**src/rtl/door_alarm_ctrl.sv**
```systemverilog
// door_alarm_ctrl: per-door 2-flop synchroniser and debouncer, an unmasked
// "any door open" light, and an arm/grace/alarm state machine with an
// entry-grace timer.
// Optional build macro: ALL_OPEN_ALARM_EN. When defined, every door reading
// open (mask ignored) in ARMED or GRACE forces ALARM on the next edge,
// bypassing the grace timer.
// Request semantics: arm and disarm are sampled on every rising edge. They
// may be single-cycle pulses or held levels, and no acknowledge is returned.
// disarm always wins when both requests are high.
module door_alarm_ctrl #(
  parameter int NUM_DOORS       = 4,
  parameter int DEBOUNCE_CYCLES = 16,
  parameter int OPEN_TIMEOUT    = 1000
) (
  input  logic                 clk,
  input  logic                 rst_n,
  input  logic [NUM_DOORS-1:0] door_raw,
  input  logic [NUM_DOORS-1:0] door_mask,
  input  logic                 arm,
  input  logic                 disarm,
  output logic [NUM_DOORS-1:0] door_stable,
  output logic                 light,
  output logic                 alarm,
  output logic [NUM_DOORS-1:0] alarm_src,
  output logic [1:0]           state
);

  localparam int CNT_W = $clog2(DEBOUNCE_CYCLES + 1);
  localparam int TMR_W = $clog2(OPEN_TIMEOUT + 1);
  localparam logic [CNT_W-1:0] CNT_LAST = CNT_W'(DEBOUNCE_CYCLES - 1);
  localparam logic [TMR_W-1:0] TMR_LOAD = TMR_W'(OPEN_TIMEOUT - 1);

  typedef enum logic [1:0] {
    ST_DISARMED = 2'b00,
    ST_ARMED    = 2'b01,
    ST_GRACE    = 2'b10,
    ST_ALARM    = 2'b11
  } state_t;

  logic [NUM_DOORS-1:0] r_sync1;
  logic [NUM_DOORS-1:0] r_sync2;
  logic [CNT_W-1:0]     r_db_cnt [NUM_DOORS];
  logic [NUM_DOORS-1:0] r_door_stable;
  logic                 r_light;
  state_t               r_state;
  logic [TMR_W-1:0]     r_timer;
  logic                 r_alarm;
  logic [NUM_DOORS-1:0] r_alarm_src;

  state_t               w_state_nxt;
  logic [TMR_W-1:0]     w_timer_nxt;
  logic [NUM_DOORS-1:0] w_alarm_src_nxt;
  logic [NUM_DOORS-1:0] w_open_vec;
  logic                 w_open_any;
  logic                 w_all_open;

  // Doors that count toward the light and the state machine.
  assign w_open_vec = r_door_stable & ~door_mask;
  assign w_open_any = |w_open_vec;

`ifdef ALL_OPEN_ALARM_EN
  assign w_all_open = &r_door_stable;
`else
  assign w_all_open = 1'b0;
`endif

  // Two-flop synchroniser for the asynchronous contact inputs.
  always_ff @(posedge clk or negedge rst_n) begin
    if (!rst_n) begin
      r_sync1 <= '0;
      r_sync2 <= '0;
    end else begin
      r_sync1 <= door_raw;
      r_sync2 <= r_sync1;
    end
  end

  // Per-door debounce: accept a change only after it has persisted long enough.
  always_ff @(posedge clk or negedge rst_n) begin
    if (!rst_n) begin
      for (int i = 0; i < NUM_DOORS; i++) begin
        r_db_cnt[i] <= '0;
      end
      r_door_stable <= '0;
    end else begin
      for (int i = 0; i < NUM_DOORS; i++) begin
        if (r_sync2[i] != r_door_stable[i]) begin
          if (r_db_cnt[i] == CNT_LAST) begin
            r_door_stable[i] <= ~r_door_stable[i];
            r_db_cnt[i]      <= '0;
          end else begin
            r_db_cnt[i] <= r_db_cnt[i] + CNT_W'(1);
          end
        end else begin
          r_db_cnt[i] <= '0;
        end
      end
    end
  end

  // Light is the registered OR of unmasked debounced doors.
  always_ff @(posedge clk or negedge rst_n) begin
    if (!rst_n) begin
      r_light <= 1'b0;
    end else begin
      r_light <= w_open_any;
    end
  end

  // Next-state, grace timer and alarm source; disarm is checked first everywhere.
  always_comb begin
    w_state_nxt     = r_state;
    w_timer_nxt     = r_timer;
    w_alarm_src_nxt = r_alarm_src;
    case (r_state)
      ST_DISARMED: begin
        if (!disarm && arm && !w_open_any) begin
          w_state_nxt = ST_ARMED;
        end
      end
      ST_ARMED: begin
        if (disarm) begin
          w_state_nxt = ST_DISARMED;
        end else if (w_all_open) begin
          w_state_nxt = ST_ALARM;
        end else if (w_open_any) begin
          w_state_nxt = ST_GRACE;
          w_timer_nxt = TMR_LOAD;
        end
      end
      ST_GRACE: begin
        if (disarm) begin
          w_state_nxt = ST_DISARMED;
        end else if (w_all_open) begin
          w_state_nxt = ST_ALARM;
        end else if (!w_open_any) begin
          w_state_nxt = ST_ARMED;
        end else if (r_timer == '0) begin
          w_state_nxt = ST_ALARM;
        end else begin
          w_timer_nxt = r_timer - TMR_W'(1);
        end
      end
      ST_ALARM: begin
        if (disarm) begin
          w_state_nxt = ST_DISARMED;
        end
      end
      default: begin
        w_state_nxt = ST_DISARMED;
      end
    endcase

    // Load on alarm entry, accumulate while in alarm, clear when disarmed.
    if (w_state_nxt == ST_ALARM) begin
      if (r_state == ST_ALARM) begin
        w_alarm_src_nxt = r_alarm_src | w_open_vec;
      end else begin
        w_alarm_src_nxt = w_open_vec;
      end
    end else if (w_state_nxt == ST_DISARMED && r_state != ST_DISARMED) begin
      w_alarm_src_nxt = '0;
    end
  end

  // State, timer, alarm flag and alarm source registers.
  always_ff @(posedge clk or negedge rst_n) begin
    if (!rst_n) begin
      r_state     <= ST_DISARMED;
      r_timer     <= '0;
      r_alarm     <= 1'b0;
      r_alarm_src <= '0;
    end else begin
      r_state     <= w_state_nxt;
      r_timer     <= w_timer_nxt;
      r_alarm     <= (w_state_nxt == ST_ALARM);
      r_alarm_src <= w_alarm_src_nxt;
    end
  end

  assign door_stable = r_door_stable;
  assign light       = r_light;
  assign alarm       = r_alarm;
  assign alarm_src   = r_alarm_src;
  assign state       = r_state;

endmodule

```
**config.mk**
```make
export PLATFORM = asap7
export DESIGN_NAME = door_alarm_ctrl
export DESIGN_NICKNAME = d
export VERILOG_FILES = /design/src/rtl/door_alarm_ctrl.sv
export SDC_FILE = /design/constraint.sdc
export NUM_CORES = 1
export LEC_CHECK = 0
export ABC_AREA = 1
export CAP_MARGIN = 20
export CORE_ASPECT_RATIO = 1.5
export CORE_MARGIN = 1
export CORE_UTILIZATION = 55
export CORNER = WC
export CTS_CLUSTER_DIAMETER = 20
export DETAILED_ROUTE_END_ITERATION = 12
export DONT_BUFFER_PORTS = 1
export MAX_ROUTING_LAYER = M5
export PLACE_DENSITY_LB_ADDON = 0.05
export SLEW_MARGIN = 20
export SYNTH_ARGS = -nofsm -noshare
export SYNTH_HDL_FRONTEND = slang
export SYNTH_SLANG_ARGS = --single-unit
```
**constraint.sdc**
```tcl
# times in ps, capacitances in fF
create_clock -name clk -period 626 [get_ports clk]
set_input_delay 0 -clock clk [delete_from_list [all_inputs] [get_ports clk]]
set_output_delay 0 -clock clk [all_outputs]
set_load 1 [all_outputs]
```
# Yosys cells after proc, flatten, opt, wreduce, memory -nomap -nowiden

Index checks and enable logic that the tools add are counted.

Magnitude comparators: 0
$mul: 0
Bitwise operators: 7
Reductions and logical operators: 17
Mux-type cells: 25
Div/mod/pow operators: 0
Equality and inequality tests: 17
Shift operators: 0
$add $sub $neg: 5

Operator list:

| cell                                                                  | number |
|---|---|
| 10-bit 2-to-1 mux                                                     | 5 |
| 5-bit 2-to-1 mux                                                      | 8 |
| 5-bit by 1-bit adder with 5-bit output (second input constant)        | 4 |
| 5-bit by 4-bit == test with 1-bit output (second input constant)      | 4 |
| 10-bit case mux with 2 select lines                                   | 1 |
| 2-bit 2-to-1 mux                                                      | 7 |
| 4-bit 2-to-1 mux                                                      | 3 |
| 10-bit logical NOT                                                    | 1 |
| 2-bit != test (second input constant)                                 | 5 |
| 10-bit by 1-bit subtractor with 10-bit output (second input constant) | 1 |
| 2-bit case mux with 4 select lines                                    | 1 |
| 2-bit AND reduction                                                   | 4 |
| 2-bit == test (second input constant)                                 | 3 |
| 6-bit AND reduction                                                   | 1 |
| 2-bit nonzero test                                                    | 3 |
| 4-bit AND                                                             | 1 |
| 2-bit logical NOT                                                     | 2 |
| 1-bit != test                                                         | 4 |
| 1-bit NOT                                                             | 4 |
| 4-bit NOT                                                             | 1 |
| 4-bit bitwise OR                                                      | 1 |
| 4-bit OR reduction                                                    | 1 |
| 1-bit logical AND                                                     | 3 |
| 2-bit by 1-bit == test with 1-bit output (second input constant)      | 1 |
| 1-bit logical NOT                                                     | 2 |

Bits in registers: 50
Logic and storage cells: 86
Memory bits (read-only): 0
Output and inout bits: 12
Latch bits: 0
Input bits: 12
Memory bits (writable): 0
Memories kept: 0

# Logic depth before layout (Yosys ltp)

Gate-level depths: netlist (run 1).

Word-level depth: 11
Depth in mapped cells: 9

# Worst setup path after synthesis (run 1)

No wires, ideal clock.

Path kind: flip-flop to flip-flop
Start: reg r_timer[0]
End: reg r_timer[2]
Data arrival time: 380.2 ps
Setup slack: 209.8 ps
Period minus slack after synthesis: 416.2 ps
Stages on the path, launching flop included: 9
Cells stage by stage: DFFASRHQNx1 NAND2x2 NOR2x2 NAND2x2 OAI21x1 AOI21x1 BUFx6f OAI21x1 NAND2x2

Cells in the longest elaborated chain, start to end: 5
Elaborated cells on any way between the ends: 8

RTL lines:

| item                                          | line | source |
|---|---|---|
| start: declaration                            | 46   | `logic [TMR_W-1:0] r_timer;` |
| start signal: assignment                      | 175  | `r_timer <= w_timer_nxt;` |
| 10-bit by 1-bit subtractor with 10-bit output | 141  | `w_timer_nxt = r_timer - TMR_W'(1);` |
| 10-bit 2-to-1 mux                             | 138  | `end else if (r_timer == '0) begin` |
| 10-bit 2-to-1 mux                             | 136  | `end else if (!w_open_any) begin` |
| 10-bit 2-to-1 mux                             | 132  | `if (disarm) begin` |
| 10-bit case mux with 2 select lines           | 115  | `case (r_state)` |

Parallel ways exist; a longest one is shown, timed or not. The select of a mux whose other input is x is not followed.
A chain may end at the register's enable or synchronous reset.

# Worst setup path in the final report (run 1)

Start: reg r_state[0] (netlist: state[0])
End: reg r_alarm_src[0] (netlist: alarm_src[0])

Cells in the longest elaborated chain, start to end: 7
Elaborated cells on any way between the ends: 19

RTL lines:

| item                                | line | source |
|---|---|---|
| start: declaration                  | 45   | `state_t r_state;` |
| start signal: assignment            | 174  | `r_state <= w_state_nxt;` |
| 2-bit 2-to-1 mux                    | 138  |  |
| 2-bit 2-to-1 mux                    | 136  |  |
| 2-bit 2-to-1 mux                    | 132  |  |
| 2-bit case mux with 4 select lines  | 115  |  |
| 2-bit logical NOT                   | 161  | `end else if (w_state_nxt == ST_DISARMED && r_state != ST_DISARMED) begin` |
| 1-bit logical AND                   | 161  |  |
| 2-bit nonzero test (no source line) | n/a  |  |
| end signal: assignment              | 177  | `r_alarm_src <= w_alarm_src_nxt;` |
| end: declaration                    | 48   | `logic [NUM_DOORS-1:0] r_alarm_src;` |

Parallel ways exist; a longest one is shown, timed or not.

==> results of run 1 <==
timing repair:
action,4_1_cts,5_1_grt
hold endpoints to repair,62,1
endpoints found under the setup margin,0,0
setup buffers,0,0
hold buffers,49,1
critical path, delay by kind of cell (launching register included):
kind                   cells  cell delay, ps
AO/OA/AOI/OAI              3              71
flip-flops                 1             157
buffers and inverters      4             135
AND/OR/NAND/NOR            4             137
Yosys cell counts, drive strengths merged:
library cell / n / area (sq um)
AO21: 13 / 1.15
AO32: 4 / 0.467
AND4: 1 / 0.102
XOR2: 9 / 1.44
TIEHI: 1 / 0.0437
XNOR2: 1 / 0.160
NAND2: 23 / 2.30
OA21: 9 / 0.919
AND3: 21 / 1.84
AND2: 8 / 0.700
BUF: 2 / 0.408
OAI21: 14 / 1.63
NAND3: 2 / 0.321
AOI21: 8 / 0.933
INV: 53 / 2.52
DFFASRHQN: 50 / 19.0
NOR2: 24 / 2.22
area by class of cell:
type                    instances  area [sq um]
repair buffers                 50          3.85
flip-flops and latches         50          19.0
clock inverters                 1        0.0729
multi-input cells             137          14.2
clock buffers                   7         0.510
well taps                      72          2.10
fillers                       342          19.7
inverters                      53          2.52
tie cells                      50          2.19
sequential cells by signal (all words and copies together), names as in the netlist:
name and cells:
state 2, r_sync1 4, r_db_cnt 20, r_sync2 4, alarm 1, door_stable 4
alarm_src 4, light 1, r_timer 10
path summary, 6_finish.rpt:
path / startpoint / end
max in group asynchronous: rst_n / light
hold / removal: door_mask[2] / alarm_src[2]
setup reg to reg: state[0] / alarm_src[0]
setup / recovery: state[0] / alarm_src[0]
hold reg to reg: r_sync1[1] / r_sync2[1]
min in group asynchronous: rst_n / r_db_cnt[12]
cell families (layout without fill, tap and decap cells):
logic type,Yosys count,after routing
AOI/OAI and AO/OA,48,48
xor gates and xnor gates,10,10
buffers and inverters,55,111
DFF,50,50
other,1,50
and+or+nand+nor,79,79
where the power goes:
group          internal (mW)  switching, mW
logic                0.00614        0.00769
clock network        0.00942         0.0215
registers             0.0516        0.00176
total                 0.0672         0.0310
layer usage:
metal  wire length [um]  vias up  global-route usage [%]  share of wire (%)
M4                   37       21                    2.41                6.5
M6                    0        0                       -                  0
M1                    -      911                       -                  -
M2                  181     1241                    12.8                 32
M5                   21        0                    2.45                3.7
M7                    0        -                       -                  0
M3                  324       79                    17.5                 57
through the flow:
step | instances | hold slack [ps] | setup slack, ps | instance area, sq um | utilization [%]
after global routing | 420 | 1.89 | 83.0 | 44.4 | 69.3
after floorplan | 292 | -28.2 | 210 | 38.3 | -
after CTS | 419 | 0.0904 | 104 | 44.3 | 69.2
final | 420 | 4.45 | 99.7 | 44.4 | 69.3
after detailed placement | 362 | -27.2 | 137 | 39.9 | 62.4
after global placement | 362 | -27.0 | 145 | 39.9 | 62.4
==> results.toml, run 1 <==
[sta]
fin_crit_sh_pct = 84.1
fmax_mhz = 1900
tightest_slew_ps = 196
hold_violations = 0
relSlewSlack_pct = 38.9
rsz0062_at_grt = "no"
slew_violations = 0
skew_ps = 9.23
tns_ps = 0
period_needed_ps = 526
setup_viol = 0

[worst_hold_path]
hold_path_depth = 6
hp-class = "primary input to register"

[route]
drc_errors = 0
ant_nets = 0
drtIter0Drc = 53
vias_per_cell = 5.36
dr.pass1.iters = 4
routedWlPerCell_um = 1.35
drt-total-wl_um = 565
vias = 2252

[die]
row_count = 36
io_pins = 24
core_sq_um = 64.0
die_width_um = 8.62
die_height_um = 11.9
start_util_pct = 56.4
fp.dieArea_sq_um = 103

[power_and_ir_drop]
total_power_uw = 98.5
power.density_mw_per_mm2 = 2220
ir_drop_v = 0.00101
p_leak_nw = 414

[clock_network]
cts.htree.levels = 2
clockRootBuffer = "BUFx2"
worstSkewPairLatency_ps = 83
numCtsBuffers = 5
clk_pin_slew_ps = 62
clkSinkCount = 50
cts_tree = "done"
clockBufferDepth = 2

[run_status]
outcome = "complete, no violations"

[global_route]
overflow = 0
grt_pass1_wl_um = 961
grt_use_total_pct = 9.49
grt_pass1_vias = 2242
grt_max_degree = 51

[setup_path]
cp.arrival_ps = 583
r2r_slack_ps = 100
cpMaxStageDelayCell = "DFFASRHQNx1"
worst_path_most_repeated_cell = "BUFx2"
reg2regPathDepth = 11
worstSetupPathType = "register to register"
crit_required_ps = 683
path_max_fanout = 5
cp_slowest_stage_delay_ps = 157
path_cells = "AND2x2, AO21x1, BUFx2, NOR2x1, AOI21x1, BUFx2, NOR2x2, NAND2x1, BUFx2, OAI21x1, BUFx2"
start_kind = "register"
critPathCaptureType = "register"

[synth]
mappedNetlistArea_sq_um = 36.1
synth_comb_area_leader = "simple AND/OR/NAND/NOR gates"
synth_compound_area_share_pct = 14.1
ys_seq_area_share_pct = 52.5
ys_seq_elements = 50
synth.distinct_cells = 24
synthCells = 243
yosysWarningCount = 1
synthAdderAreaFrac_pct = 0
synthXorXnorAreaFrac_pct = 4.44
synth-simple-area-share_pct = 20.7
syn_avg_cell_area_sq_um = 0.149

[cells_and_area]
mostFrequentLayoutCell = "BUFx2"
layout.nets = 359
area_growth_pct = 22.9
final_cell_mix = "BUFx2, DFFASRHQNx1, TIEHIx1"
diodes = 0
drive_gt1_share_pct = 27.9

[place]
io_buffers = 0
gpl.final_weighted_congestion = 0.577
hpwl_um = 413

[run]
maxCapViolations = 0
No activity file was read; power rests on OpenSTA's default activity.
==> run 2, diff against run 1 <==
==> constraint.sdc (replaced) <==
# times in ps, capacitances in fF
create_clock -name clk -period 437 [get_ports clk]
set_input_delay 0 -clock clk [delete_from_list [all_inputs] [get_ports clk]]
set_output_delay 0 -clock clk [all_outputs]
set_load 1 [all_outputs]
==> run 2 against run 1 <==
Compared with the run above: cell area is 1.6% higher; flip-flop and latch count stayed put; first-iteration DRC count down 34%; largest power group unchanged.
==> results.toml, run 2 (same netlist as run 1, synthesis figures left out) <==
[run_status]
outcome = "complete, no violations"

[worst_hold_path]
hp-class = "primary input to async pin"

[place]
gpl.final_weighted_congestion = 0.585
hpwl_um = 403
io_buffers = 0

[clock_network]
clkSinkCount = 50
clockBufferDepth = 2
worstSkewPairLatency_ps = 85
numCtsBuffers = 5
cts_tree = "done"
clockRootBuffer = "BUFx2"
clk_pin_slew_ps = 71
cts.htree.levels = 2

[global_route]
grt_pass1_vias = 2169
grt_use_total_pct = 9.29
overflow = 0
grt_max_degree = 51
grt_pass1_wl_um = 931

[sta]
hold_ws_ps = 4.84
setup_viol = 0
relSlewSlack_pct = 64.8
period_needed_ps = 428
hold_violations = 0
skew_ps = 10.7
fin_crit_sh_pct = 98.0
fmax_mhz = 2340
slew_violations = 0
rsz0062_at_grt = "no"
tns_ps = 0
tightest_slew_ps = 113

[route]
drc_errors = 0
vias_per_cell = 5.32
dr.max_layer_used = "M5"
routedWlPerCell_um = 1.32
ant_nets = 0
wl_m4_um = 44
drt-total-wl_um = 561
drt-m2-wl_um = 177
dr.pass1.iters = 2
vias = 2268
m3WireLength_um = 317
drtIter0Drc = 35

[cells_and_area]
fillers = 356
diodes = 0
mostFrequentLayoutCell = "BUFx2"
largest_register = "r_db_cnt"
largest_register_ffs = 20
area_growth_pct = 24.9
layout.nets = 365
reg.largest.list = "r_db_cnt (20), r_timer (10)"
drive_gt1_share_pct = 29.1
postLayoutCoreUtil_pct = 70.4
final_cell_mix = "BUFx2, DFFASRHQNx1, TIEHIx1"

[power_and_ir_drop]
power.density_mw_per_mm2 = 3330
p_leak_nw = 432
power_switching_uw = 46.8
pwr-share-comb_pct = 14.2
seqPwrFrac_pct = 50.6
p_clk_share_pct = 35.2
swShare_pct = 31.1
ir_drop_v = 0.00132
internal_power_uw = 103

[setup_path]
critPathCaptureType = "register"
start_kind = "register"
worstSetupPathType = "register to register"
path_max_fanout = 5
cp.arrival_ps = 481
crit_required_ps = 490

[die]
die_width_um = 8.62
start_util_pct = 56.4
fp.dieArea_sq_um = 103
core_sq_um = 64.0
row_count = 36
die_height_um = 11.9
io_pins = 24

[run]
maxCapViolations = 0
==> run 2: final cells by class <==
| cell class | count | area (sq um) | share of cell area [%] |
|---|---|---|---|
| tie cells | 50 | 2.19 | 4.85 |
| repair buffers | 56 | 4.40 | 9.76 |
| clock buffers | 7 | 0.642 | 1.42 |
| multi-input cells | 137 | 14.2 | 31.5 |
| well taps | 72 | 2.10 | 4.66 |
| flip-flops and latches | 50 | 19.0 | 42.0 |
| inverters | 53 | 2.52 | 5.59 |
| clock inverters | 1 | 0.102 | 0.226 |
==> run 2: routing by layer <==
metal | vias up | GRT usage [%]
M4 | 19 | 2.84
M7 | - | -
M6 | 0 | -
M3 | 86 | 17.1
M1 | 923 | -
M5 | 0 | 2.19
M2 | 1240 | 12.3
==> run 2: stage by stage <==
stage	setup WS (ps)	cell area (sq um)	std cells	total power, mW
2_1_floorplan	20.8	38.3	292	0.0907
3_3_place_gp	17.6	40.3	367	0.0912
3_5_place_dp	8.91	40.3	367	0.0913
4_1_cts	4.59	44.7	422	0.150
5_1_grt	0.282	45.1	426	0.155
6_report	8.80	45.1	426	0.150
==> run 2: path summary, 6_finish.rpt <==
path	startpoint	end	slack, ps	cells past startpoint
max in group asynchronous	rst_n	r_db_cnt[17]	375	5
worst min-delay path	rst_n	r_db_cnt[11]	5	5
worst min register to register	r_sync1[2]	r_sync2[2]	66	1
min in group clk	disarm	alarm	7	5
worst max-delay path	state[1]	alarm_src[2]	9	8
worst max register to register	state[1]	alarm_src[2]	9	8
==> run 2: critical path, cell delays in order (launching register included) <==
cell and delay, ps:
DFFASRHQNx1 138, AND2x2 57, AO21x1 36, NOR2x1 28
AOI21x1 27, BUFx2 44, NOR2x2 29, NAND2x1 22
OAI21x1 15
==> run 2: what timing repair did <==
action,4_1_cts,5_1_grt
endpoints found under the hold margin,62,1
setup endpoints to repair,0,7
hold buffers,47,1
setup buffers,0,3
==> run 2: power by group through the flow <==
stage	combinational (mW)	clock [mW]	sequential (mW)
after floorplan	0.0124	0	0.0784
after global placement	0.0126	0	0.0786
after detailed placement	0.0126	0	0.0787
after CTS	0.0202	0.0536	0.0763
after global routing	0.0226	0.0563	0.0763
final	0.0213	0.0529	0.0761
==> run 3, diff against run 2 <==
--- a/config.mk
+++ b/config.mk
@@ -11,6 +11,7 @@
 export CORE_MARGIN = 1
 export CORE_UTILIZATION = 55
 export CORNER = WC
+export CTS_BUF_LIST = BUFx8_ASAP7_75t_R
 export CTS_CLUSTER_DIAMETER = 20
 export DETAILED_ROUTE_END_ITERATION = 12
 export DONT_BUFFER_PORTS = 1
==> run 3 against run 2 <==
Compared with the run above: the run now ends with hold timing unresolved; first-iteration DRC count is 20% higher; sequential power rose by 1%; critical path depth is the same; clock skew decreased by 7.0 ps; die area unchanged; clock power grew 26%; utilization is 1.8 points lower; cell area is 2.6% lower; wire length is 4.8% lower; register-to-register slack improved by 11 ps; sequential share of layout area is 1.1 points higher; global-route usage is 0.26 points lower; highest routed layer unchanged.
==> results.toml, run 3 (same netlist as run 1, synthesis figures left out) <==
[clock_network]
clockBufferDepth = 2
cts.htree.levels = 2
numCtsBuffers = 5
worstSkewPairLatency_ps = 69
clockRootBuffer = "BUFx8"
clk_pin_slew_ps = 26
cts_tree = "done"
clkSinkCount = 50

[run_status]
outcome = "finished with violations"
violations = "hold timing"

[route]
routedWlPerCell_um = 1.31
vias = 2144
ant_nets = 0
drt-total-wl_um = 534
dr.pass1.iters = 2
drc_errors = 0
vias_per_cell = 5.27
drtIter0Drc = 42

[global_route]
overflow = 0
grt_pass1_wl_um = 904
grt_use_total_pct = 9.03
grt_max_degree = 51
grt_pass1_vias = 2106

[cells_and_area]
layout.nets = 346
postLayoutCoreUtil_pct = 68.6
largest_register = "r_db_cnt"
fin_cells = 407
area_growth_pct = 21.7
largest_register_ffs = 20
reg.largest.list = "r_db_cnt (20), r_timer (10)"
drive_gt1_share_pct = 24.8
fillers = 357
diodes = 0
postLayoutCellArea_sq_um = 43.9
final_cell_mix = "INVx1, DFFASRHQNx1, TIEHIx1"

[setup_path]
start_kind = "register"
critPathCaptureType = "register"
cp.arrival_ps = 458
worstSetupPathType = "register to register"
path_max_fanout = 14
crit_required_ps = 478

[sta]
fmax_mhz = 2400
relSlewSlack_pct = 61.4
setup_viol = 0
slew_violations = 0
fin_crit_sh_pct = 95.5
tns_ps = 0
period_needed_ps = 417
skew_ps = 3.74
rsz0062_at_grt = "no"
tightest_slew_ps = 124
hold_violations = 2
hold_ws_ps = -2.94

[die]
start_util_pct = 56.4
core_sq_um = 64.0
fp.dieArea_sq_um = 103
row_count = 36
io_pins = 24
die_height_um = 11.9
die_width_um = 8.62

[worst_hold_path]
hp-class = "primary input to register"

[run]
maxCapViolations = 0

[place]
placed_area_sq_um = 40.3
dpl.cell_count = 367
io_buffers = 0
hpwl_um = 403
gpl.final_weighted_congestion = 0.585

[power_and_ir_drop]
power.density_mw_per_mm2 = 3690
ir_drop_v = 0.00177
p_leak_nw = 414
-- run 3: cell count changes in the layout (fill, tap and decap cells not counted), sizes merged --
cell,previous run,this run
BUF,63,42
INV,54,56
-- run 3: metal layers --
layer	wire length (um)	global-route usage (%)	share of wire, %
M2	172	12.0	32
M3	296	16.2	55
M4	40	2.72	7.5
M5	25	2.74	4.7
M6	0	-	0
M7	0	-	0
-- run 3: cell type report --
cell class | count | area [sq um] | area share, %
Clock buffer | 5 | 0.875 | 1.99
Clock inverter | 3 | 0.204 | 0.464
Inverter | 53 | 2.52 | 5.74
Multi-Input combinational cell | 137 | 14.2 | 32.3
Sequential cell | 50 | 19.0 | 43.1
Tap cell | 72 | 2.10 | 4.78
Tie cell | 50 | 2.19 | 4.98
Timing Repair Buffer | 37 | 2.92 | 6.64
-- run 3: report_power, final --
group	switching, mW	internal [mW]
Sequential	0.00228	0.0745
Clock	0.0338	0.0325
Combinational	0.0108	0.00772
-- run 3: path summary, 6_finish.rpt --
| kind | startpoint | to | slack, ps | cells past startpoint |
|---|---|---|---|---|
| min in group asynchronous | rst_n | r_db_cnt[11] | 9 | 4 |
| worst max register to register | r_timer[5] | r_timer[2] | 20 | 8 |
| max in group asynchronous | rst_n | r_db_cnt[17] | 379 | 4 |
| worst min register to register | r_sync1[2] | r_sync2[2] | 68 | 1 |
| worst max-delay path | r_timer[5] | r_timer[2] | 20 | 8 |
| worst min-delay path | arm | state[0] | -3 | 5 |
-- run 3: what timing repair did --
action	in CTS	in global routing
hold buffers	30	0
hold endpoints to repair	62	0
endpoints found under the setup margin	0	4
setup buffers	0	2
-- run 3: metrics by stage --
step / hold WS [ps] / power [mW] / setup slack, ps
2_1_floorplan: -28.2 / 0.0907 / 20.8
3_3_place_gp: -27.0 / 0.0912 / 17.6
3_5_place_dp: -27.2 / 0.0913 / 8.91
4_1_cts: 0.781 / 0.163 / 11.4
5_1_grt: 2.09 / 0.167 / 7.36
6_report: -2.94 / 0.162 / 19.8
-- run 3: worst max-delay path: stages (launching register included) --
cell and delay, ps:
DFFASRHQNx1 110, NAND2x1 42, NOR2x1 41, NAND2x2 31, OAI21x1 29, AOI21x1 22
BUFx3 55, OAI21x1 34, NAND2x2 23
